**src/rtl/lsu_pkg.sv**
```systemverilog
// Shared definitions for the load/store unit: RISC-V width codes, FSM states
// and the accept-time legality check.
package lsu_pkg;

    localparam logic [2:0] F3_B  = 3'b000;
    localparam logic [2:0] F3_H  = 3'b001;
    localparam logic [2:0] F3_W  = 3'b010;
    localparam logic [2:0] F3_BU = 3'b100;
    localparam logic [2:0] F3_HU = 3'b101;

    typedef enum logic [2:0] {
        IDLE,
        LOAD,
        MERGE,
        WRITE,
        RESP
    } lsu_state_e;

    // Unsigned widths only exist for loads, and every access must be naturally aligned.
    function automatic logic lsu_is_err(input logic we, input logic [2:0] funct3,
                                        input logic [1:0] byte_off);
        logic err;
        case (funct3)
            F3_B:    err = 1'b0;
            F3_H:    err = byte_off[0];
            F3_W:    err = (byte_off != 2'b00);
            F3_BU:   err = we;
            F3_HU:   err = we | byte_off[0];
            default: err = 1'b1;
        endcase
        return err;
    endfunction

endpackage

```
**src/rtl/lsu_align.sv**
```systemverilog
// Lane steering for the load/store unit: extracts and extends load data, and
// merges sub-word store data into a full memory word.
module lsu_align
    import lsu_pkg::*;
#(
    parameter int XLEN = 32
) (
    input  logic [2:0]      funct3,
    input  logic [1:0]      byte_off,
    input  logic [XLEN-1:0] mem_word,
    input  logic [15:0]     store_data,
    output logic [XLEN-1:0] load_data,
    output logic [XLEN-1:0] merged_word
);

    logic [7:0]  byte_sel;
    logic [15:0] half_sel;

    always_comb begin
        byte_sel    = mem_word[{byte_off, 3'b000} +: 8];
        half_sel    = mem_word[{byte_off[1], 4'b0000} +: 16];
        load_data   = '0;
        merged_word = mem_word;

        case (funct3)
            F3_B:    load_data = {{(XLEN-8){byte_sel[7]}}, byte_sel};
            F3_BU:   load_data = {{(XLEN-8){1'b0}}, byte_sel};
            F3_H:    load_data = {{(XLEN-16){half_sel[15]}}, half_sel};
            F3_HU:   load_data = {{(XLEN-16){1'b0}}, half_sel};
            default: load_data = mem_word;
        endcase

        // Only sub-word stores pass through the merge; word stores bypass it.
        case (funct3)
            F3_B:    merged_word[{byte_off, 3'b000} +: 8] = store_data[7:0];
            F3_H:    merged_word[{byte_off[1], 4'b0000} +: 16] = store_data;
            default: merged_word = mem_word;
        endcase
    end

endmodule

```
**src/rtl/load_store_unit.sv**
```systemverilog
// Single-outstanding load/store unit: checks legality, performs read-modify-write
// for sub-word stores and returns a held response to the pipeline.
module load_store_unit
    import lsu_pkg::*;
#(
    parameter int XLEN      = 32,
    parameter int MEM_WORDS = 1024
) (
    input  logic            clk,
    input  logic            rst,
    input  logic            req_valid,
    output logic            req_ready,
    input  logic            req_we,
    input  logic [2:0]      req_funct3,
    input  logic [XLEN-1:0] req_addr,
    input  logic [XLEN-1:0] req_wdata,
    output logic            rsp_valid,
    input  logic            rsp_ready,
    output logic [XLEN-1:0] rsp_rdata,
    output logic            rsp_err,
    output logic            mem_read,
    output logic            mem_write,
    output logic [XLEN-1:0] mem_addr,
    output logic [XLEN-1:0] mem_wdata,
    input  logic [XLEN-1:0] mem_rdata
);

    lsu_state_e      state_q, state_d;
    logic            we_q, we_d;
    logic            err_q, err_d;
    logic [2:0]      funct3_q, funct3_d;
    logic [XLEN-1:0] addr_q, addr_d;
    logic [XLEN-1:0] buf_q, buf_d;
    logic [XLEN-1:0] rdata_q, rdata_d;

    logic [XLEN-1:0] load_data;
    logic [XLEN-1:0] merged_word;
    logic            unused_mem_words;

    assign unused_mem_words = (MEM_WORDS > 0);

    lsu_align #(.XLEN(XLEN)) u_align (
        .funct3      (funct3_q),
        .byte_off    (addr_q[1:0]),
        .mem_word    (mem_rdata),
        .store_data  (buf_q[15:0]),
        .load_data   (load_data),
        .merged_word (merged_word)
    );

    always_comb begin
        state_d  = state_q;
        we_d     = we_q;
        err_d    = err_q;
        funct3_d = funct3_q;
        addr_d   = addr_q;
        buf_d    = buf_q;
        rdata_d  = rdata_q;

        case (state_q)
            IDLE: begin
                if (req_valid) begin
                    we_d     = req_we;
                    funct3_d = req_funct3;
                    addr_d   = req_addr;
                    buf_d    = req_wdata;
                    rdata_d  = '0;
                    err_d    = lsu_is_err(req_we, req_funct3, req_addr[1:0]);
                    if (err_d) begin
                        state_d = RESP;
                    end else if (!req_we) begin
                        state_d = LOAD;
                    end else if (req_funct3 == F3_W) begin
                        state_d = WRITE;
                    end else begin
                        state_d = MERGE;
                    end
                end
            end
            LOAD: begin
                rdata_d = load_data;
                state_d = RESP;
            end
            MERGE: begin
                buf_d   = merged_word;
                state_d = WRITE;
            end
            WRITE: state_d = RESP;
            RESP: begin
                if (rsp_ready) begin
                    state_d = IDLE;
                end
            end
            default: state_d = IDLE;
        endcase
    end

    always_ff @(posedge clk) begin
        if (rst) begin
            state_q  <= IDLE;
            we_q     <= 1'b0;
            err_q    <= 1'b0;
            funct3_q <= '0;
            addr_q   <= '0;
            buf_q    <= '0;
            rdata_q  <= '0;
        end else begin
            state_q  <= state_d;
            we_q     <= we_d;
            err_q    <= err_d;
            funct3_q <= funct3_d;
            addr_q   <= addr_d;
            buf_q    <= buf_d;
            rdata_q  <= rdata_d;
        end
    end

    // Outputs decode the registered state and are forced quiet while reset is held,
    // so a WRITE in flight when reset arrives never reaches memory.
    always_comb begin
        req_ready = !rst && (state_q == IDLE);
        rsp_valid = !rst && (state_q == RESP);
        rsp_err   = rsp_valid && err_q;
        rsp_rdata = (rsp_valid && !err_q && !we_q) ? rdata_q : '0;
        mem_read  = !rst && ((state_q == LOAD) || (state_q == MERGE));
        mem_write = !rst && (state_q == WRITE);
        mem_addr  = (mem_read || mem_write) ? {addr_q[XLEN-1:2], 2'b00} : '0;
        mem_wdata = mem_write ? buf_q : '0;
    end

endmodule
```
**config.mk**
```make
export PLATFORM = ihp-sg13g2
export DESIGN_NAME = load_store_unit
export DESIGN_NICKNAME = d
export VERILOG_FILES = /design/src/rtl/lsu_pkg.sv /design/src/rtl/lsu_align.sv /design/src/rtl/load_store_unit.sv
export SDC_FILE = /design/constraint.sdc
export NUM_CORES = 1
export LEC_CHECK = 0
export ABC_AREA = 1
export BUFFER_PORTS_ARGS = -buffer_cell sg13g2_buf_2
export CAP_MARGIN = 0
export CELL_PAD_IN_SITES_DETAIL_PLACEMENT = 2
export CELL_PAD_IN_SITES_GLOBAL_PLACEMENT = 2
export CORE_MARGIN = 22
export CORE_UTILIZATION = 33
export CTS_CLUSTER_DIAMETER = 60
export CTS_CLUSTER_SIZE = 8
export DETAILED_ROUTE_END_ITERATION = 12
export PLACE_DENSITY = 0.79
export SLEW_MARGIN = 25
export SYNTH_ARGS = -nofsm -noshare
export SYNTH_HDL_FRONTEND = slang
export SYNTH_SLANG_ARGS = --single-unit
```
**constraint.sdc**
```tcl
create_clock -name clk -period 1.5 [get_ports clk]
set_clock_uncertainty 0.15 [all_clocks]
set_input_delay 0.3 -clock clk [delete_from_list [all_inputs] [get_ports clk]]
set_output_delay 0.3 -clock clk [all_outputs]
set_load 0.05 [all_outputs]
```
==> report_table.html, run 1 <==
<table>
<tr><th>Metric</th><th>Value</th></tr>
<tr><th colspan="2">Status</th></tr>
<tr><td>Outcome</td><td>finished, violations left</td></tr>
<tr><td>Violated checks</td><td>max-fanout violations, negative setup slack</td></tr>
<tr><th colspan="2">Detailed routing</th></tr>
<tr><td>Metal2 Wirelength</td><td>26000 um</td></tr>
<tr><td>Routed length on Metal3</td><td>about 18000 um</td></tr>
<tr><td>Avg WL per Cell</td><td>33.3 um</td></tr>
<tr><td>Vias</td><td>7405</td></tr>
<tr><td>Mean number of vias per cell</td><td>5.47</td></tr>
<tr><td>Number of search-and-repair iterations in the first detailed-routing pass</td><td>4</td></tr>
<tr><td>Antenna violation net count after detailed routing</td><td>0</td></tr>
<tr><td>Sum of routed wire length over all layers</td><td>45100 um</td></tr>
<tr><td>Initial DRC count</td><td>329</td></tr>
<tr><td>DRC</td><td>0</td></tr>
<tr><td>Sum of Metal4 wire segment lengths after detailed routing</td><td>604 um</td></tr>
<tr><th colspan="2">Placement</th></tr>
<tr><td>Half-perimeter wire length of the detailed placement result</td><td>33600 um</td></tr>
<tr><td>Final estimated routing congestion in global placement</td><td>0.570</td></tr>
<tr><td>Setup slack after placement</td><td>-189 ps</td></tr>
<tr><td>Placed Instance Area</td><td>15800 um^2</td></tr>
<tr><td>Number of buffers added on ports</td><td>202</td></tr>
<tr><th colspan="2">Power</th></tr>
<tr><td>Power share of the combinational group</td><td>0.444</td></tr>
<tr><td>Worst IR drop on VDD</td><td>approximately 29 mV</td></tr>
<tr><td>Overall power</td><td>14.4 mW</td></tr>
<tr><td>Static Leakage</td><td>1320 nW</td></tr>
<tr><td>Share of total power consumed by net switching</td><td>0.351</td></tr>
<tr><td>Internal power</td><td>9.35 mW</td></tr>
<tr><td>Fraction of power consumed by sequential logic</td><td>0.379</td></tr>
<tr><td>Share of power burned in the clock network</td><td>0.177</td></tr>
<tr><td>Power density over the cells</td><td>762 nW/um^2</td></tr>
<tr><td>NetSw</td><td>5.06 mW</td></tr>
<tr><th colspan="2">Clocking</th></tr>
<tr><td>Count of clock tree sinks</td><td>104</td></tr>
<tr><td>Maximum clock path buffer count</td><td>2</td></tr>
<tr><td>Clock transition at the register clock pins on the worst setup and hold paths after CTS</td><td>approximately 30 ps</td></tr>
<tr><td>TritonCTS clock tree</td><td>done</td></tr>
<tr><td>CTS H-tree lvls</td><td>4</td></tr>
<tr><td>Worst-skew pair later-pin latency</td><td>310 ps</td></tr>
<tr><td>Clock Tree Root</td><td>buf_8</td></tr>
<tr><td>CTS Buf Count</td><td>17</td></tr>
<tr><th colspan="2">Finish</th></tr>
<tr><td>Final Instance Area</td><td>18900 um^2</td></tr>
<tr><td>Layout-stage area growth over the synthesis result</td><td>49.1%</td></tr>
<tr><td>Net count of the finished layout</td><td>1451</td></tr>
<tr><td>Number of inserted filler cells in the final layout</td><td>2432</td></tr>
<tr><td>Proportion of layout cells with a drive suffix above 1</td><td>0.373</td></tr>
<tr><td>Util after Layout</td><td>0.501</td></tr>
<tr><td>Commonest cells after routing, fill and taps aside</td><td>nand2_1 (179), buf_2 (126), buf_8 (116), tiehi (104), dfrbpq_1 (100)</td></tr>
<tr><td># diodes</td><td>0</td></tr>
<tr><td>Leading cell type in the layout, fill and taps excluded</td><td>nand2_1</td></tr>
<tr><th colspan="2">GRT</th></tr>
<tr><td>Total congestion overflow after global routing</td><td>0</td></tr>
<tr><td>Number of global-route vias before repair</td><td>8145</td></tr>
<tr><td>GRT Overall Usage</td><td>0.101</td></tr>
<tr><td>Antenna violations before repair</td><td>0</td></tr>
<tr><td>Global-route wire length before repair</td><td>64500 um</td></tr>
<tr><td>Pin count of the biggest net entering global routing</td><td>17</td></tr>
<tr><th colspan="2">STA</th></tr>
<tr><td>Unrepaired setup endpoints after global routing</td><td>yes</td></tr>
<tr><td>Final-report max-slew violation count</td><td>0</td></tr>
<tr><td>Final period demand of the worst path</td><td>approximately 1900 ps</td></tr>
<tr><td>Final setup vio count</td><td>115</td></tr>
<tr><td>Final-report hold violation count</td><td>0</td></tr>
<tr><td>Achievable frequency</td><td>0.535 GHz</td></tr>
<tr><td>Post-layout worst setup margin</td><td>-370 ps</td></tr>
<tr><td>Final period utilization</td><td>1.25</td></tr>
<tr><td>Worst relative slew slack</td><td>0.855</td></tr>
<tr><td>Pins over their fanout limit</td><td>1</td></tr>
<tr><td>Transition time of the tightest slew-check pin</td><td>363 ps</td></tr>
<tr><th colspan="2">Synthesis</th></tr>
<tr><td>Top cell type's share of synthesized area</td><td>0.402</td></tr>
<tr><td>Number of synthesized register bits</td><td>104</td></tr>
<tr><td>Sequential fraction of the synthesis area</td><td>0.402</td></tr>
<tr><td>Avg Cell Area, Syn</td><td>13.3 um^2</td></tr>
<tr><td>Cells after synthesis</td><td>955</td></tr>
<tr><td>Area contributors post-synth</td><td>dfrbpq_1 (40%), nand2_1 (10%), a21oi_1 (7.1%), o21ai_1 (5.5%), nor2_1 (5.2%)</td></tr>
<tr><td>Warning count from the yosys run</td><td>1</td></tr>
<tr><td>Netlist area before placement</td><td>12700 um^2</td></tr>
<tr><td>Count of different cell masters after synthesis</td><td>28</td></tr>
<tr><td>Post-synthesis cell type with the largest combined area</td><td>dfrbpq_1</td></tr>
<tr><th colspan="2">Die</th></tr>
<tr><td>Area of the core region</td><td>37800 um^2</td></tr>
<tr><td>Number of tap cells added at floorplan</td><td>0</td></tr>
<tr><td>Number of placed I/O pins</td><td>205</td></tr>
<tr><td>Total number of placement rows</td><td>between 50 and 60</td></tr>
<tr><td>Die area</td><td>about 58000 um^2</td></tr>
<tr><td>Die height</td><td>240 um</td></tr>
<tr><td>Horizontal extent of the die</td><td>240 um</td></tr>
<tr><td>Starting density of the core</td><td>0.336</td></tr>
<tr><th colspan="2">Worst setup path</th></tr>
<tr><td>Kind of start point of the critical path</td><td>flip-flop</td></tr>
<tr><td>Data required, critical path</td><td>1050 ps</td></tr>
<tr><td>Crit-path max FO</td><td>8</td></tr>
<tr><td>Worst EP arrival</td><td>between 1000 and 1500 ps</td></tr>
<tr><td>Kind of end point of the critical path</td><td>output pin</td></tr>
<tr><td>Crit path kind</td><td>reg2out</td></tr>
<tr><th colspan="2">Hold path</th></tr>
<tr><td>Worst hold-check path type</td><td>in2reg</td></tr>
<tr><th colspan="2">Flow run</th></tr>
<tr><td>Reported max-cap violation count</td><td>0</td></tr>
</table>
synthesized netlist by cell type (all sizes together):
master / n
a21oi: 129
a22oi: 6
and2: 1
buf: 61
dfrbpq: 104
dlygate4sd2: 2
inv: 93
nand2: 229
nand2b: 21
nand3: 51
nand3b: 1
nor2: 109
nor2b: 59
nor3: 9
o21ai: 77
or3: 1
tiehi: 1
tielo: 1
state kept, by name (all words and copies together) (netlist names):
| register | flops |
|---|---|
| buf_q | 32 |
| err_q | 1 |
| state_q | 3 |
| we_q | 1 |
| funct3_q | 3 |
| rdata_q | 32 |
| addr_q | 32 |
through the flow:
step                hold WS [ps]  setup TNS [ps]  cells
floorplan                    120           -9090   1059
global placement             135           -7830   1304
detailed placement           140          -13180   1304
CTS                         24.1          -24710   1343
global route                20.1          -41700   1353
finish                      48.5          -28020   1353
logic make-up (layout without fill, tap and decap cells):
| logic type | count (synthesis) | after routing | synth area share |
|---|---|---|---|
| flops | 104 | 104 | 0.402 |
| compound gates | 212 | 212 | 0.165 |
| buf+inv | 156 | 450 | 0.116 |
| simple gates | 481 | 481 | 0.316 |
| other cells | 2 | 106 | 0.00114 |
critical path: stages, from the launching register on:
cell and delay [ps]:
dfrbpq_2 190, inv_2 30, buf_2 70, nor2_2 80
inv_2 50, nor2_2 60, o21ai_1 110, inv_2 70
nor2_2 50, buf_8 100, buf_16 90, nor2_2 80
buf_8 110
path summary, 6_finish.rpt:
| check | startpoint | to | slack [ps] | depth (start not counted) |
|---|---|---|---|---|
| setup / recovery | state_q[0] | mem_addr[21] | -370 | 12 |
| hold reg to reg | rdata_q[15] | rdata_q[15] | 160 | 2 |
| setup reg to reg | state_q[0] | buf_q[31] | -60 | 11 |
| hold / removal | req_addr[0] | addr_q[0] | 50 | 3 |
power by group through the flow:
stage | sequential (mW) | combinational, mW | clock, mW
2_1_floorplan | 5.29 | 4.14 | 0
3_3_place_gp | 5.45 | 5.20 | 0
3_5_place_dp | 5.47 | 5.34 | 0
4_1_cts | 5.45 | 5.94 | 2.57
5_1_grt | 5.53 | 6.96 | 2.70
6_report | 5.46 | 6.40 | 2.55
cell type report:
cell class | count | area, um^2 | share of cell area
Tie cell | 106 | 769 | 0.0407
Multi-Input combinational cell | 693 | 6480 | 0.343
Inverter | 93 | 595 | 0.0315
Timing Repair Buffer | 332 | 5170 | 0.273
Clock inverter | 8 | 43.5 | 0.00230
Clock buffer | 17 | 749 | 0.0396
Sequential cell | 104 | 5100 | 0.270
routing by layer:
metal / global-route usage / part of all wire / up-vias
Metal2: 0.264 / 0.58 / 3518
Metal5: 0 / 0 / -
Metal3: 0.153 / 0.41 / 90
Metal1: - / - / 3797
Metal4: 0.0000758 / 0.013 / 0
timing repair:
item / 4_1_cts / 5_1_grt
hold buffers: 0 / 0
resized for setup: 242 / 33
pin swaps: 15 / 15
setup buffers: 16 / 19
endpoints found under the setup margin: 109 / 174
Power figures use the tool's default switching activity.
==> run 2, diff against run 1 <==
--- a/config.mk
+++ b/config.mk
@@ -15,7 +15,7 @@
 export CTS_CLUSTER_DIAMETER = 60
 export CTS_CLUSTER_SIZE = 8
 export DETAILED_ROUTE_END_ITERATION = 12
-export PLACE_DENSITY = 0.79
+export PLACE_DENSITY_LB_ADDON = 0.15
 export SLEW_MARGIN = 25
 export SYNTH_ARGS = -nofsm -noshare
 export SYNTH_HDL_FRONTEND = slang
==> run 2 against run 1 <==
The flow still finishes with violations (max-fanout violations, negative setup slack). Register-to-register slack better by 110 ps. Clock power is 2% lower. Wire length is 5.2% lower. Critical path depth is 2 lower. Cell count is 0.30% lower. Critical path type unchanged.
==> report_table.html, run 2 (synthesis results as in run 1) <==
<table>
<tr><th>Metric</th><th>Value</th></tr>
<tr><th colspan="2">Clocking</th></tr>
<tr><td>Count of clock tree sinks</td><td>104 (unchanged)</td></tr>
<tr><td>Clock Tree Root</td><td>buf_8</td></tr>
<tr><td>Maximum clock path buffer count</td><td>2 (unchanged)</td></tr>
<tr><td>Clock transition at the register clock pins on the worst setup and hold paths after CTS</td><td>30 ps (about the same)</td></tr>
<tr><td>CTS Buf Count</td><td>17 (unchanged)</td></tr>
<tr><td>TritonCTS clock tree</td><td>done</td></tr>
<tr><td>Worst-skew pair later-pin latency</td><td>300 ps (about the same)</td></tr>
<tr><td>CTS H-tree lvls</td><td>4 (unchanged)</td></tr>
<tr><th colspan="2">Detailed routing</th></tr>
<tr><td>Number of search-and-repair iterations in the first detailed-routing pass</td><td>4 (unchanged)</td></tr>
<tr><td>Initial DRC count</td><td>380 (+16%)</td></tr>
<tr><td>Mean number of vias per cell</td><td>5.25 (-4.0%)</td></tr>
<tr><td>Antenna violation net count after detailed routing</td><td>0 (unchanged)</td></tr>
<tr><td>Sum of Metal4 wire segment lengths after detailed routing</td><td>408 um (-32%)</td></tr>
<tr><td>Avg WL per Cell</td><td>31.7 um (-4.9%)</td></tr>
<tr><td>Vias</td><td>7088 (-4.3%)</td></tr>
<tr><td>DRC</td><td>0 (unchanged)</td></tr>
<tr><td>Routed length on Metal3</td><td>18300 um (-1.1%)</td></tr>
<tr><td>Sum of routed wire length over all layers</td><td>42700 um (-5.2%)</td></tr>
<tr><td>Metal2 Wirelength</td><td>24000 um (-7.7%)</td></tr>
<tr><th colspan="2">GRT</th></tr>
<tr><td>Pin count of the biggest net entering global routing</td><td>17 (unchanged)</td></tr>
<tr><td>Number of global-route vias before repair</td><td>7988 (-1.9%)</td></tr>
<tr><td>Antenna violations before repair</td><td>0 (unchanged)</td></tr>
<tr><td>GRT Overall Usage</td><td>0.0985 (-0.00261)</td></tr>
<tr><td>Total congestion overflow after global routing</td><td>0 (unchanged)</td></tr>
<tr><td>Global-route wire length before repair</td><td>62900 um (-2.5%)</td></tr>
<tr><th colspan="2">Power</th></tr>
<tr><td>Worst IR drop on VDD</td><td>103 mV (+260%)</td></tr>
<tr><td>Power density over the cells</td><td>750 nW/um^2 (-1.6%)</td></tr>
<tr><td>Static Leakage</td><td>1320 nW (-0.29%)</td></tr>
<tr><td>Overall power</td><td>14.0 mW (-3.1%)</td></tr>
<tr><th colspan="2">Worst setup path</th></tr>
<tr><td>Cell repeated most along the worst path</td><td>nor2_2</td></tr>
<tr><td>Kind of end point of the critical path</td><td>output pin</td></tr>
<tr><td>Worst EP arrival</td><td>1330 ps (-90 ps)</td></tr>
<tr><td>Kind of start point of the critical path</td><td>flip-flop</td></tr>
<tr><td>Crit path largest cell delay</td><td>210 ps (+20 ps)</td></tr>
<tr><td>Worst-path cell chain</td><td>inv_4 -&gt; nor2_2 -&gt; inv_2 -&gt; buf_2 -&gt; nor2_2 -&gt; nor2_2 -&gt; buf_8 -&gt; buf_16 -&gt; nor2_2 -&gt; buf_8</td></tr>
<tr><td>Data required, critical path</td><td>1050 ps (about the same)</td></tr>
<tr><td>Crit path kind</td><td>reg2out</td></tr>
<tr><td>Slowest library cell on the worst path</td><td>dfrbpq_2</td></tr>
<tr><td>Crit-path max FO</td><td>8 (unchanged)</td></tr>
<tr><th colspan="2">Placement</th></tr>
<tr><td>Half-perimeter wire length of the detailed placement result</td><td>34200 um (+1.6%)</td></tr>
<tr><td>Final estimated routing congestion in global placement</td><td>0.573 (+0.49%)</td></tr>
<tr><td>Number of buffers added on ports</td><td>202 (unchanged)</td></tr>
<tr><td>Setup slack after placement</td><td>-133 ps (+55.6 ps)</td></tr>
<tr><td>Placed Cells</td><td>1308 (+0.31%)</td></tr>
<tr><th colspan="2">STA</th></tr>
<tr><td>Transition time of the tightest slew-check pin</td><td>379 ps (+16.3 ps)</td></tr>
<tr><td>Final period demand of the worst path</td><td>1780 ps (-90.4 ps)</td></tr>
<tr><td>Hold Slack</td><td>52.3 ps (+3.82 ps)</td></tr>
<tr><td>Final-report max-slew violation count</td><td>0 (unchanged)</td></tr>
<tr><td>Final period utilization</td><td>1.19 (-0.0603)</td></tr>
<tr><td>Pins over their fanout limit</td><td>1 (unchanged)</td></tr>
<tr><td>Unrepaired setup endpoints after global routing</td><td>yes</td></tr>
<tr><td>Worst relative slew slack</td><td>0.849 (-0.00652)</td></tr>
<tr><td>Final-report hold violation count</td><td>0 (unchanged)</td></tr>
<tr><td>Final setup vio count</td><td>96 (-17%)</td></tr>
<tr><td>Achievable frequency</td><td>0.562 GHz (+5.1%)</td></tr>
<tr><td>Post-layout worst setup margin</td><td>-279 ps (+90.4 ps)</td></tr>
<tr><th colspan="2">Die</th></tr>
<tr><td>Area of the core region</td><td>37800 um^2 (unchanged)</td></tr>
<tr><td>Die area</td><td>57600 um^2 (unchanged)</td></tr>
<tr><td>Starting density of the core</td><td>0.336 (unchanged)</td></tr>
<tr><td>Number of placed I/O pins</td><td>205 (unchanged)</td></tr>
<tr><td>Die height</td><td>240 um (unchanged)</td></tr>
<tr><td>Total number of placement rows</td><td>51 (unchanged)</td></tr>
<tr><td>Horizontal extent of the die</td><td>240 um (unchanged)</td></tr>
<tr><td>Number of tap cells added at floorplan</td><td>0 (unchanged)</td></tr>
<tr><th colspan="2">Finish</th></tr>
<tr><td>Net count of the finished layout</td><td>1447 (-0.28%)</td></tr>
<tr><td># diodes</td><td>0 (unchanged)</td></tr>
<tr><td>Number of inserted filler cells in the final layout</td><td>2501 (+2.8%)</td></tr>
<tr><td>Layout-stage area growth over the synthesis result</td><td>46.8%</td></tr>
<tr><td>Leading registers by flop count</td><td>addr_q x32, buf_q x32, rdata_q x32</td></tr>
<tr><td>Proportion of layout cells with a drive suffix above 1</td><td>0.367 (-0.00557)</td></tr>
<tr><td>Count of non-filler cells in the finished layout</td><td>1349 (-0.30%)</td></tr>
<tr><td>Commonest cells after routing, fill and taps aside</td><td>nand2_1 (178), buf_2 (124), buf_8 (115), tiehi (104)</td></tr>
<tr><td>Leading cell type in the layout, fill and taps excluded</td><td>nand2_1</td></tr>
<tr><th colspan="2">Flow run</th></tr>
<tr><td>Reported max-cap violation count</td><td>0 (unchanged)</td></tr>
<tr><th colspan="2">Status</th></tr>
<tr><td>Violated checks</td><td>max-fanout violations, negative setup slack</td></tr>
<tr><td>Outcome</td><td>finished, violations left</td></tr>
<tr><th colspan="2">Hold path</th></tr>
<tr><td>Worst hold-check path type</td><td>in2reg</td></tr>
</table>
-- run 2: layout make-up --
type                            count  area (um^2)  share of cell area
Clock buffer                       17          749              0.0402
Clock inverter                      8         43.5             0.00234
Inverter                           93          572              0.0307
Multi-Input combinational cell    693         6480               0.348
Sequential cell                   104         5100               0.274
Tie cell                          106          769              0.0413
Timing Repair Buffer              328         4900               0.263
-- run 2: worst max-delay path, delay by kind of cell (launching register included) --
kind / cells / cell delay (ps)
flip-flops: 1 / 210
buffers and inverters: 6 / 450
AND/OR/NAND/NOR: 4 / 370
-- run 2: worst paths after layout --
check / slack (ps) / to / depth (start not counted) / startpoint
worst min-delay path: 50 / addr_q[10] / 3 / req_addr[10]
worst min register to register: 150 / rdata_q[15] / 2 / rdata_q[15]
worst max-delay path: -280 / mem_addr[12] / 10 / state_q[0]
worst max register to register: 50 / addr_q[30] / 9 / state_q[2]
-- run 2: repair_timing --
action / CTS / global route
endpoints found under the setup margin: 110 / 154
setup buffers: 9 / 10
gates cloned: 0 / 0
gates resized for setup: 223 / 33
pin swaps: 8 / 16
hold buffers: 0 / 0
-- run 2: per-stage QoR --
step / TNS [ps] / instance area [um^2] / util
2_1_floorplan: -9090 / 13900 / -
3_3_place_gp: -2060 / 15800 / 0.420
3_5_place_dp: -6360 / 15800 / 0.420
4_1_cts: -22490 / 18400 / 0.487
5_1_grt: -33130 / 18600 / 0.493
6_report: -22170 / 18600 / 0.493
-- run 2: layer usage --
layer / vias to the layer above / part of all wire / track usage
Metal5: - / 0.00082 / 0
Metal1: 3792 / - / -
Metal2: 3228 / 0.56 / 0.253
Metal4: 4 / 0.0095 / 0
Metal3: 64 / 0.43 / 0.152
-- run 2: power breakdown --
part / internal, mW / switching (mW) / total [mW]
clock network: 1.61 / 0.887 / 2.50
logic: 2.43 / 3.54 / 5.97
registers: 5.04 / 0.440 / 5.48
total: 9.09 / 4.87 / 14.0
==> run 3, diff against run 2 <==
--- a/config.mk
+++ b/config.mk
@@ -15,6 +15,7 @@
 export CTS_CLUSTER_DIAMETER = 60
 export CTS_CLUSTER_SIZE = 8
 export DETAILED_ROUTE_END_ITERATION = 12
+export GPL_TIMING_DRIVEN = 1
 export PLACE_DENSITY_LB_ADDON = 0.15
 export SLEW_MARGIN = 25
 export SYNTH_ARGS = -nofsm -noshare
==> constraint.sdc (replaced) <==
create_clock -name clk -period 1.9 [get_ports clk]
set_clock_uncertainty 0.15 [all_clocks]
set_input_delay 0.38 -clock clk [delete_from_list [all_inputs] [get_ports clk]]
set_output_delay 0.38 -clock clk [all_outputs]
set_load 0.05 [all_outputs]
==> run 3 against run 2 <==
The flow finishes with violations (max-fanout violations). Core utilization fell by 3.3 points. Setup slack improved by 320 ps. Critical path depth rose by 1. Via count fell by 1.6%. Power fell by 24%. Design area fell by 6.6%. Cell count fell by 2.3%. Sequential share of layout area rose by 1.9 points. Global-route usage fell by 0.60 points. Critical path type unchanged.
==> report_table.html, run 3 (synthesis results as in run 1) <==
<table>
<tr><th>Metric</th><th>Value</th></tr>
<tr><th colspan="2">Status</th></tr>
<tr><td>Outcome</td><td>finished, violations left</td></tr>
<tr><td>Violated checks</td><td>max-fanout violations</td></tr>
<tr><th colspan="2">GRT</th></tr>
<tr><td>Global routing's busiest layer</td><td>Metal2</td></tr>
<tr><td>Number of global-route vias before repair</td><td>7842 (-1.8%)</td></tr>
<tr><td>GRT Overall Usage</td><td>0.0925 (-0.00596)</td></tr>
<tr><td>Metal2 Track Usage GR</td><td>0.228 (-0.0245)</td></tr>
<tr><td>Pin count of the biggest net entering global routing</td><td>17 (unchanged)</td></tr>
<tr><td>Total congestion overflow after global routing</td><td>0 (unchanged)</td></tr>
<tr><td>Metal4 routing resource usage after global routing</td><td>0 (unchanged)</td></tr>
<tr><td>Metal3 Usage GRT</td><td>0.150 (-0.00207)</td></tr>
<tr><td>Global-route wire length before repair</td><td>59400 um (-5.7%)</td></tr>
<tr><td>Antenna violations before repair</td><td>0 (unchanged)</td></tr>
<tr><th colspan="2">Clocking</th></tr>
<tr><td>TritonCTS clock tree</td><td>done</td></tr>
<tr><td>Worst-skew pair later-pin latency</td><td>310 ps (about the same)</td></tr>
<tr><td>Maximum clock path buffer count</td><td>2 (unchanged)</td></tr>
<tr><td>CTS Buf Count</td><td>17 (unchanged)</td></tr>
<tr><td>Count of clock tree sinks</td><td>104 (unchanged)</td></tr>
<tr><td>CTS H-tree lvls</td><td>4 (unchanged)</td></tr>
<tr><td>Clock transition at the register clock pins on the worst setup and hold paths after CTS</td><td>30 ps (about the same)</td></tr>
<tr><td>Clock Tree Root</td><td>buf_8</td></tr>
<tr><th colspan="2">STA</th></tr>
<tr><td>Setup_tns</td><td>0 ps (+22170 ps)</td></tr>
<tr><td>Final setup vio count</td><td>0 (-100%)</td></tr>
<tr><td>Transition time of the tightest slew-check pin</td><td>334 ps (-44.5 ps)</td></tr>
<tr><td>Post-layout worst setup margin</td><td>42.2 ps (+322 ps)</td></tr>
<tr><td>Final period utilization</td><td>0.978</td></tr>
<tr><td>Final-report hold violation count</td><td>0 (unchanged)</td></tr>
<tr><td>Pins over their fanout limit</td><td>1 (unchanged)</td></tr>
<tr><td>Final period demand of the worst path</td><td>1860 ps</td></tr>
<tr><td>Unrepaired setup endpoints after global routing</td><td>yes</td></tr>
<tr><td>Worst relative slew slack</td><td>0.867 (+0.0177)</td></tr>
<tr><td>Final-report max-slew violation count</td><td>0 (unchanged)</td></tr>
<tr><td>Achievable frequency</td><td>~0.54 GHz</td></tr>
<tr><th colspan="2">Detailed routing</th></tr>
<tr><td>Vias</td><td>6976 (-1.6%)</td></tr>
<tr><td>Metal2 Wirelength</td><td>23100 um (-3.7%)</td></tr>
<tr><td>Mean number of vias per cell</td><td>5.29 (+0.73%)</td></tr>
<tr><td>Sum of routed wire length over all layers</td><td>41700 um (-2.3%)</td></tr>
<tr><td>Routed length on Metal3</td><td>18200 um (-0.54%)</td></tr>
<tr><td>DRC</td><td>0 (unchanged)</td></tr>
<tr><td>Initial DRC count</td><td>282 (-26%)</td></tr>
<tr><td>Antenna violation net count after detailed routing</td><td>0 (unchanged)</td></tr>
<tr><td>Sum of Metal4 wire segment lengths after detailed routing</td><td>419 um (+2.7%)</td></tr>
<tr><td>Avg WL per Cell</td><td>31.7 um (about the same)</td></tr>
<tr><td>Number of search-and-repair iterations in the first detailed-routing pass</td><td>4 (unchanged)</td></tr>
<tr><th colspan="2">Worst setup path</th></tr>
<tr><td>Critical path buffer and inverter count</td><td>6 (unchanged)</td></tr>
<tr><td>Worst-path cell chain</td><td>inv_4 -&gt; nor2_2 -&gt; inv_2 -&gt; nor2_2 -&gt; o21ai_1 -&gt; inv_1 -&gt; nor2_2 -&gt; buf_8 -&gt; buf_16 -&gt; nor2_2 -&gt; buf_8</td></tr>
<tr><td>Register-to-register path setup slack</td><td>310 ps (+260 ps)</td></tr>
<tr><td>Beginning of the critical path</td><td>state_q[0]</td></tr>
<tr><td>Kind of cell with the highest combined delay on the critical path</td><td>buffers and inverters</td></tr>
<tr><td>Kind of end point of the critical path</td><td>output pin</td></tr>
<tr><td>Crit path largest cell delay</td><td>200 ps (about the same)</td></tr>
<tr><td>RR Startpoint</td><td>state_q[1]</td></tr>
<tr><td>Crit path kind</td><td>reg2out</td></tr>
<tr><td>Crit-path max FO</td><td>6 (-2)</td></tr>
<tr><td>Kind of start point of the critical path</td><td>flip-flop</td></tr>
<tr><td>Worst EP arrival</td><td>1330 ps (about the same)</td></tr>
<tr><td>Slowest library cell on the worst path</td><td>dfrbpq_2</td></tr>
<tr><td>Endpoint of the most critical register-to-register path</td><td>buf_q[19]</td></tr>
<tr><td>Cell repeated most along the worst path</td><td>nor2_2</td></tr>
<tr><td>Data required, critical path</td><td>1370 ps (+320 ps)</td></tr>
<tr><td>Worst Reg2Reg Path Length in Cells</td><td>11 (+2)</td></tr>
<tr><th colspan="2">Finish</th></tr>
<tr><td>Commonest cells after routing, fill and taps aside</td><td>nand2_1 (180), buf_2 (141), tiehi (104), dfrbpq_1 (101), a21oi_1 (99)</td></tr>
<tr><td>Proportion of layout cells with a drive suffix above 1</td><td>0.321 (-0.0460)</td></tr>
<tr><td># diodes</td><td>0 (unchanged)</td></tr>
<tr><td>Storage cell area</td><td>5100 um^2 (about the same)</td></tr>
<tr><td>Leading registers by flop count</td><td>addr_q x32, buf_q x32, rdata_q x32</td></tr>
<tr><td>Leading cell type in the layout, fill and taps excluded</td><td>nand2_1</td></tr>
<tr><td>Layout-stage area growth over the synthesis result</td><td>37.1%</td></tr>
<tr><td>Util after Layout</td><td>0.460 (-0.0327)</td></tr>
<tr><td>Number of inserted filler cells in the final layout</td><td>2579 (+3.1%)</td></tr>
<tr><td>Area of the multi-input gates</td><td>6340 um^2 (-2.2%)</td></tr>
<tr><td>Net count of the finished layout</td><td>1416 (-2.1%)</td></tr>
<tr><th colspan="2">Power</th></tr>
<tr><td>Overall power</td><td>10.6 mW (-24%)</td></tr>
<tr><td>Worst IR drop on VDD</td><td>34.3 mV (-67%)</td></tr>
<tr><td>Power density over the cells</td><td>609 nW/um^2 (-19%)</td></tr>
<tr><td>Static Leakage</td><td>1360 nW (+3.0%)</td></tr>
<tr><th colspan="2">Hold path</th></tr>
<tr><td>Worst hold path stage count</td><td>3 (unchanged)</td></tr>
<tr><td>Worst hold-check path type</td><td>in2reg</td></tr>
<tr><td>Hold Path End</td><td>addr_q[1]</td></tr>
<tr><td>Startpoint of the most critical hold path</td><td>req_addr[1]</td></tr>
<tr><th colspan="2">Placement</th></tr>
<tr><td>Setup slack after placement</td><td>-1.63 ps (+131 ps)</td></tr>
<tr><td>Final estimated routing congestion in global placement</td><td>0.578 (+0.87%)</td></tr>
<tr><td>Half-perimeter wire length of the detailed placement result</td><td>33200 um (-2.7%)</td></tr>
<tr><td>Number of buffers added on ports</td><td>202 (unchanged)</td></tr>
<tr><th colspan="2">Die</th></tr>
<tr><td>Die height</td><td>240 um (unchanged)</td></tr>
<tr><td>Die area</td><td>57600 um^2 (unchanged)</td></tr>
<tr><td>Starting density of the core</td><td>0.336 (unchanged)</td></tr>
<tr><td>Number of tap cells added at floorplan</td><td>0 (unchanged)</td></tr>
<tr><td>Horizontal extent of the die</td><td>240 um (unchanged)</td></tr>
<tr><td>Area of the core region</td><td>37800 um^2 (unchanged)</td></tr>
<tr><td>Number of placed I/O pins</td><td>205 (unchanged)</td></tr>
<tr><td>Total number of placement rows</td><td>51 (unchanged)</td></tr>
<tr><th colspan="2">Flow run</th></tr>
<tr><td>Reported max-cap violation count</td><td>0 (unchanged)</td></tr>
</table>
-- run 3: timing repair --
item,in CTS,in global routing
hold buffers,0,0
endpoints found under the setup margin,75,93
pin swaps,3,8
setup buffers,2,3
resized for setup,55,177
-- run 3: where the power goes --
part / internal [mW] / switching (mW) / total [mW]
Sequential: 3.98 / 0.340 / 4.32
Combinational: 1.61 / 2.67 / 4.27
Clock: 1.28 / 0.723 / 2.00
-- run 3: stage by stage --
stage               area [um^2]  cells  hold WS (ps)
floorplan                 13400   1059           119
CTS                       16200   1315           109
finish                    17400   1318           119
global placement          15100   1288           131
global route              17400   1318          58.2
detailed placement        15100   1288           136
-- run 3: worst min-delay path: stages --
cell and delay, ps:
buf_2 60, inv_1 50, a21oi_1 60
-- run 3: worst max-delay path by stage --
stage	end	slack, ps	cells past startpoint
final	mem_addr[11]	40	11
after global routing	mem_addr[11]	-90	11
after CTS	rsp_rdata[18]	-40	8
after detailed placement	mem_wdata[24]	-2	8
after global placement	mem_wdata[14]	80	8
after floorplan	rsp_rdata[10]	-60	6
-- run 3: area by class of cell --
type                    count  share of cell area
tie cells                 106              0.0442
repair buffers            297               0.219
clock inverters             8             0.00250
flip-flops and latches    104               0.293
multi-input cells         693               0.365
inverters                  93              0.0330
clock buffers              17              0.0431
-- run 3: layer usage --
| metal | part of all wire | vias up |
|---|---|---|
| Metal5 | 0.00038 | - |
| Metal4 | 0.010 | 4 |
| Metal3 | 0.44 | 61 |
| Metal2 | 0.55 | 3181 |
| Metal1 | - | 3730 |
